### src/rtl/conv_param_server.sv
// Conv weight and batch-norm gamma/beta parameter store, filled from a host word stream,
// with zero-latency reads. Define PARAM_CHECKSUM_EN to require a trailing checksum word.
module conv_param_server #(
    parameter int N            = 16,
    parameter int K            = 3,
    parameter int IN_CHANNELS  = 1,
    parameter int OUT_CHANNELS = 16,
    localparam int W_DEPTH     = K * K * IN_CHANNELS * OUT_CHANNELS,
    localparam int BN_DEPTH    = 2 * OUT_CHANNELS,
    localparam int WA          = $clog2(W_DEPTH),
    localparam int BA          = $clog2(BN_DEPTH)
) (
    input  logic          clk,
    input  logic          rst,
    input  logic          load_start,
    input  logic [N-1:0]  load_data,
    input  logic          load_valid,
    output logic          load_ready,
    input  logic          weight_en,
    input  logic [WA-1:0] weight_addr,
    output logic [N-1:0]  weight_data,
    input  logic          bn_en,
    input  logic [BA-1:0] bn_addr,
    output logic [N-1:0]  bn_data,
    output logic          params_ready,
    output logic          param_error
);
    localparam logic [2:0] IDLE    = 3'd0;
    localparam logic [2:0] LOAD_W  = 3'd1;
    localparam logic [2:0] LOAD_BN = 3'd2;
    localparam logic [2:0] CHECK   = 3'd3;
    localparam logic [2:0] READY   = 3'd4;

    logic [2:0]    state_q, state_d;
    logic [WA-1:0] cnt_q, cnt_d;
    logic          load_ready_q;
    logic          params_ready_q;
    logic          xfer;
    logic          wr_w, wr_bn;

    logic [N-1:0] wmem  [W_DEPTH];
    logic [N-1:0] bnmem [BN_DEPTH];

`ifdef PARAM_CHECKSUM_EN
    logic [15:0] sum_q, sum_d;
    logic        err_q, err_d;
`endif

    assign xfer = load_valid && load_ready_q;

    always_comb begin
        state_d = state_q;
        cnt_d   = cnt_q;
`ifdef PARAM_CHECKSUM_EN
        sum_d   = sum_q;
        err_d   = err_q;
`endif
        // A restart wins over any same-cycle transfer, which is dropped.
        if (load_start) begin
            state_d = LOAD_W;
            cnt_d   = '0;
`ifdef PARAM_CHECKSUM_EN
            sum_d   = '0;
            err_d   = 1'b0;
`endif
        end else if (xfer) begin
            case (state_q)
                LOAD_W: begin
                    cnt_d = cnt_q + 1'b1;
`ifdef PARAM_CHECKSUM_EN
                    sum_d = sum_q + 16'(load_data);
`endif
                    if (cnt_q == WA'(W_DEPTH - 1)) begin
                        state_d = LOAD_BN;
                        cnt_d   = '0;
                    end
                end
                LOAD_BN: begin
                    cnt_d = cnt_q + 1'b1;
`ifdef PARAM_CHECKSUM_EN
                    sum_d = sum_q + 16'(load_data);
`endif
                    if (cnt_q == WA'(BN_DEPTH - 1)) begin
                        cnt_d = '0;
`ifdef PARAM_CHECKSUM_EN
                        state_d = CHECK;
`else
                        state_d = READY;
`endif
                    end
                end
`ifdef PARAM_CHECKSUM_EN
                CHECK: begin
                    if (16'(load_data) == sum_q) begin
                        state_d = READY;
                    end else begin
                        state_d = IDLE;
                        err_d   = 1'b1;
                    end
                end
`endif
                default: ;
            endcase
        end
    end

    always_ff @(posedge clk) begin
        if (!rst) begin
            state_q        <= IDLE;
            cnt_q          <= '0;
            load_ready_q   <= 1'b0;
            params_ready_q <= 1'b0;
`ifdef PARAM_CHECKSUM_EN
            sum_q          <= '0;
            err_q          <= 1'b0;
`endif
        end else begin
            state_q        <= state_d;
            cnt_q          <= cnt_d;
            load_ready_q   <= (state_d == LOAD_W) || (state_d == LOAD_BN) || (state_d == CHECK);
            params_ready_q <= (state_d == READY);
`ifdef PARAM_CHECKSUM_EN
            sum_q          <= sum_d;
            err_q          <= err_d;
`endif
        end
    end

    // Stores are never reset; contents are only trusted while params_ready is high.
    assign wr_w  = xfer && !load_start && (state_q == LOAD_W);
    assign wr_bn = xfer && !load_start && (state_q == LOAD_BN);

    always_ff @(posedge clk) begin
        if (wr_w)  wmem[cnt_q]            <= load_data;
        if (wr_bn) bnmem[cnt_q[BA-1:0]]   <= load_data;
    end

    assign weight_data = (params_ready_q && weight_en && (int'(weight_addr) < W_DEPTH))
                         ? wmem[weight_addr] : '0;
    assign bn_data     = (params_ready_q && bn_en && (int'(bn_addr) < BN_DEPTH))
                         ? bnmem[bn_addr] : '0;

    assign load_ready   = load_ready_q;
    assign params_ready = params_ready_q;
`ifdef PARAM_CHECKSUM_EN
    assign param_error  = err_q;
`else
    assign param_error  = 1'b0;
`endif
endmodule

### config.mk
export PLATFORM = ihp-sg13g2
export DESIGN_NAME = conv_param_server
export DESIGN_NICKNAME = d
export VERILOG_FILES = /design/src/rtl/conv_param_server.sv
export SDC_FILE = /design/constraint.sdc
export NUM_CORES = 2
export LEC_CHECK = 0
export ABC_AREA = 1
export ABC_CLOCK_PERIOD_IN_PS = 2100
export BUFFER_PORTS_ARGS = -buffer_cell sg13g2_buf_2
export CORE_MARGIN = 17
export CORE_UTILIZATION = 40
export CTS_CLUSTER_DIAMETER = 30
export DETAILED_ROUTE_END_ITERATION = 8
export SYNTH_ARGS = -nofsm -noshare
export SYNTH_HDL_FRONTEND = slang
export SYNTH_SLANG_ARGS = --single-unit
### constraint.sdc
create_clock -name clk -period 2.1 [get_ports clk]
set_input_delay 0.105 -clock clk [delete_from_list [all_inputs] [get_ports clk]]
set_output_delay 0.105 -clock clk [all_outputs]
set_load 0.05 [all_outputs]
=== After elaboration in Yosys (flattened, before gate mapping) ===
Memories as Yosys holds them, arrays and structs flattened.
Cells that the tools add are included.

* Flip-flop bits (word level): 13
* Memories kept: 2
* Latch bits: 0
* Logic and storage cells: 44
* Bits in read-only memories: 0
* RAM bits: 2816

{| class="wikitable"
|+ Memory list
! name !! words !! bits a word !! read ports !! clocked after Yosys merged registers in !! wr ports !! line !! RTL
|-
| wmem || 144 || 16 || 1 || 0 || 1 || 41 || <nowiki>logic [N-1:0] wmem [W_DEPTH];</nowiki>
|-
| bnmem || 32 || 16 || 1 || 0 || 1 || 42 || <nowiki>logic [N-1:0] bnmem [BN_DEPTH];</nowiki>
|}

* Div/mod/pow operators: 0
* $lt $le $gt $ge: 1
* Equality and inequality tests: 8
* Muxes and demuxes: 14
* Reduce and logical (&&, ||, !) cells: 13
* Add/subtract/negate cells: 1
* Bitwise operators: 1
* Multiply operators: 0
* Shifts and indexed selects: 0

{| class="wikitable"
|+ Operators with widths
! cell !! number
|-
| $mux W16 || 2
|-
| $mux W8 || 2
|-
| $pmux W8 S2 || 1
|-
| $mux W3 || 4
|-
| $eq A3 B2 Y1 const B || 3
|-
| $add A8 B1 Y8 const B || 1
|-
| $eq A8 B5 Y1 const B || 1
|-
| $eq A8 B8 Y1 const B || 1
|-
| $lt A8 B8 Y1 const B || 1
|-
| $logic_and A1 B1 Y1 || 7
|-
| $eq A3 B1 Y1 const B || 2
|-
| $pmux W3 S2 || 1
|-
| $mux W1 || 4
|-
| $eq A3 B3 Y1 const B || 1
|-
| $logic_or A1 B1 Y1 || 2
|-
| $reduce_and A2 Y1 || 1
|-
| $reduce_bool A2 Y1 || 1
|-
| $reduce_or A2 Y1 || 1
|-
| $logic_not A1 Y1 || 1
|-
| $not A1 Y1 || 1
|}

=== Logic depth before layout (Yosys ltp) ===
* Depth after elaboration: 8
* Depth in mapped cells: 16
* Mapped depth without buffers: 13

=== Worst setup path after synthesis ===
Ideal clock, no wire load.

* Path type: input-to-output
* From: input port weight_addr[2]
* To: output port weight_data[15]
* Arrival: 1392 ps
* Slack: 603 ps
* Path buffers: 7
* Stages: 14
* Cells stage by stage: buf_8 -> inv_2 -> buf_16 -> buf_16 -> buf_16 -> buf_16 -> buf_16 -> buf_8 -> nand2_1 -> a221oi_1 -> o21ai_1 -> nand3_1 -> nand2_1 -> a21oi_1

* Cells in the longest elaborated chain, start to end: 3
* Elaborated cells on any way between the ends: 4
* Classes of those cells: order compare (1); mux (1); reduce/logical (1); memory (1)

{| class="wikitable"
|+ RTL lines
! element !! line !! RTL
|-
| start: declaration || 20 || <nowiki>input logic [WA-1:0] weight_addr,</nowiki>
|-
| parallel branches: the longest is 2 deep, another holds $mem_v2 Z144 W16 || n/a ||
|-
| $mux W16 (*) || 139 || <nowiki>? wmem[weight_addr] : '0;</nowiki>
|-
| end: declaration || 21 || <nowiki>output logic [N-1:0] weight_data,</nowiki>
|}

Mark *: on every way between the ends.

=== Worst setup path after layout ===
Same ends and word-level chain as after synthesis.

==> flow_metrics.tcl <==
set metrics [dict create \
    vias 128600 \
    tightestPinTransition_ns 0.9264 \
    startpoint_type "primary input" \
    tritoncts "done" \
    clkPwrFrac_pct 57.6 \
    drc 0 \
    timing.rr.end "bnmem[23][10]" \
    period_needed_ns 2.525 \
    areaGrowthSynthToFinish_pct 29.51 \
    netlist_instances 16250 \
    switching_share_pct 17.10 \
    dr.max_layer_used "Metal5" \
    grt_pass1_vias 126600 \
    metal3WireLength_um 285000 \
    max_freq_mhz 396.0 \
    first_iter_violations 7981 \
    fin_cells 22460 \
    r2r-start "bnmem[23][10]" \
    p_switching_uw 32320 \
    drv_fanout 4 \
    grt_overflow_total 0 \
    hold_viol 0 \
    antenna_found_initial 11 \
    clock_sinks 2829 \
    drv_slew 0 \
    path_max_fanout 8 \
    worst-path-stages 17 \
    crit_buf_inv 7 \
    wl_um 662100 \
    cp.required_ns 2.00 \
    n_tap_cell 0 \
    seqPwrFrac_pct 38.8 \
    ff2ff_path_depth 27 \
    final_antenna_net_count 0 \
    startpoint "weight_addr[2]" \
    dp.cells 20670 \
    start_util_pct 40.14 \
    p_leak_uw 24.12 \
    holdPathStages 4 \
    route.metal4.wl_um 40570 \
    multi_input_area_um2 101200 \
    power_frac_comb_pct 3.6 \
    violations "fanout limit, setup timing" \
    path_cells "buf_2, buf_1, buf_2, buf_2, buf_1, a21oi_1, o21ai_1, nand3_1, nand3_1, nand2_1, nand2_1, nand3_1, buf_4, nand2_2, nand2_2, a21oi_2, buf_8" \
    yosysUniqueCellTypes 31 \
    dp_hpwl_um 492100 \
    worstPathArrival_ns 2.42 \
    numCtsBuffers 1036 \
    drv_cap 0 \
    drt-metal2-wl_um 335800 \
    internal-power_uw 156600 \
    crit_path_end_kind "output pin" \
    core_area_um2 699300 \
    yosys_warnings 1 \
    rows 221 \
    pin_count 70 \
    register_area_um2 138700 \
    cp_top_family "buffers and inverters" \
    syn_avg_cell_area_um2 17.27 \
    finalClockSkew_ns 0.02485 \
    cts_root_buf "buf_16" \
    timing.final.ws_setup_ns -0.4250 \
    ys_ff_latch 2829 \
    wire_per_inst_um 29.48 \
    clock_latency_ns 0.58 \
    maxSlewHeadroom_pct 63.06 \
    period_share_pct 120.2 \
    place_congestion 0.4858 \
    grt_max_degree 17 \
    cts.path.max_buffers 5 \
    drt_pass1_iterations 5 \
    fill_cells 37680 \
    grt_pass1_wl_um 964900 \
    clk_pin_slew_ns 0.02 \
    final_common_cell "o21ai_1" \
    dieWidth_um 871.8 \
    nets 21810 \
    endpoint "weight_data[15]" \
    placement.io_buffers 68 \
    tns_ns -4.464 \
    drive_gt1_share_pct 23.98 \
    layout_common_cells "3363 x o21ai_1, 2829 x tiehi, 2766 x dfrbpq_1" \
    slowest_stage "nand3_1" \
    critPathKind "in -> out" \
    die_h_um 871.8 \
    vdd_drop_max_mv 31.23 \
    grtUsageTotal_pct 10.84 \
    r2r_slack_ns -0.11 \
    worst_hold_path_type "in -> reg" \
    rsz0062_at_grt "yes" \
    h-tree-depth 7 \
    via_per_inst 5.724 \
    status "finished, violations left" \
    synthesis.area_um2 280700 \
    slowest_delay_ns 0.40 \
    powerDensity_nw_per_um2 519.8 \
    setup_viol 18 \
    yosysSeqAreaShare_pct 49.37 \
    dieArea_um2 760000 \
]
per-layer routing:
| metal | global-route usage (%) | vias up |
|---|---|---|
| Metal5 | 0.01792 | - |
| Metal4 | 0.8020 | 71 |
| Metal3 | 17.20 | 4054 |
| Metal2 | 26.18 | 59440 |
| Metal1 | - | 65010 |
repair_timing:
action | CTS | global route
endpoints found under the hold margin | 162 | 2
endpoints found under the setup margin | 31 | 42
hold buffers | 15 | 2
setup buffers | 20 | 43
gates resized for setup | 204 | 74
pin swaps | 122 | 97
sequential cells by signal, indices dropped and copies added (netlist names):
register,count
load_ready,1
bnmem,512
state_q,3
params_ready,1
cnt_q,8
wmem,2304
area by class of cell:
type,count,share of cell area (%)
Antenna cell,3,0.004491
Clock buffer,1230,14.53
Clock inverter,491,0.9142
Inverter,620,0.9437
Multi-Input combinational cell,11090,27.82
Sequential cell,2829,38.15
Tie cell,2830,5.649
Timing Repair Buffer,3366,11.99
kinds of logic (layout without fill, tap and decap cells):
kind of cell / count (synthesis) / in the layout / synth area share, %
and+or+nand+nor: 6869 / 6869 / 22.02
AOI/OAI and AO/OA: 4215 / 4215 / 13.76
DFF: 2829 / 2829 / 49.37
buffers and inverters: 2328 / 5707 / 14.80
muxes: 8 / 8 / 0.05170
other: 2 / 2833 / 0.005170
tightest hold or removal path: stages:
cell and delay (ns):
buf_2 0.05, inv_1 0.28, buf_8 0.19, o21ai_1 0.08
worst min path at each step:
| stage | from | endpoint | slack (ns) |
|---|---|---|---|
| 6_report | load_data[9] | wmem[127][9] | 0.22 |
| 5_1_grt | load_data[9] | wmem[127][9] | 0.0007 |
| 4_1_cts | load_data[10] | wmem[49][10] | 0.007 |
| 3_5_place_dp | wmem[28][0] | wmem[28][0] | 0.28 |
| 3_3_place_gp | wmem[51][13] | wmem[51][13] | 0.27 |
| 2_1_floorplan | rst | load_ready | 0.20 |
cells in the mapped netlist:
library cell  count  share of area, %
nor4_2            1            0.0078
dfrbpq_1       2829                49
nand2_2        1653               6.4
buf_16          368               5.9
nor2_1          300              0.78
o21ai_1        3363                11
mux2_1            8             0.052
nand3b_1        130              0.59
inv_1           608               1.2
tielo             1            0.0026
nor2b_2           1            0.0045
buf_2           150              0.48
buf_1           352              0.91
and2_1           25             0.081
buf_4           246               1.3
a221oi_1         19             0.098
a22oi_1          29              0.11
nor3_1           59              0.19
inv_4             1            0.0039
a21o_1           65              0.29
tiehi             1            0.0026
nand3_1        1534               5.0
nand2_1        1947               5.0
nor2b_1          31              0.10
and3_1            2            0.0090
buf_8           592               5.0
nor3_2            5             0.029
a21oi_1         739               2.4
nand2b_1       1157               3.7
inv_2            11             0.028
nor2_2           24             0.093
through the flow:
step | power [uW] | utilization [%] | setup slack [ns] | hold WS (ns) | instance area, um^2
3_5_place_dp | 80290 | 43.70 | -0.6999 | 0.2772 | 305600
6_report | 189000 | 51.99 | -0.4250 | 0.2235 | 363600
2_1_floorplan | 77670 | - | 0.6026 | 0.2005 | 301300
3_3_place_gp | 80260 | 43.69 | -0.7456 | 0.2738 | 305500
4_1_cts | 188800 | 51.88 | -0.6357 | 0.007003 | 362800
5_1_grt | 192500 | 51.99 | -0.7339 | 0.0007451 | 363600
power groups by stage:
stage / Sequential, uW / Combinational, uW / Clock, uW
floorplan: 73700 / 3930 / 0
global placement: 73800 / 6500 / 0
detailed placement: 73800 / 6540 / 0
CTS: 73200 / 6650 / 109000
global route: 73200 / 7420 / 112000
finish: 73300 / 6790 / 109000
No activity file was read; power rests on OpenSTA's default activity.
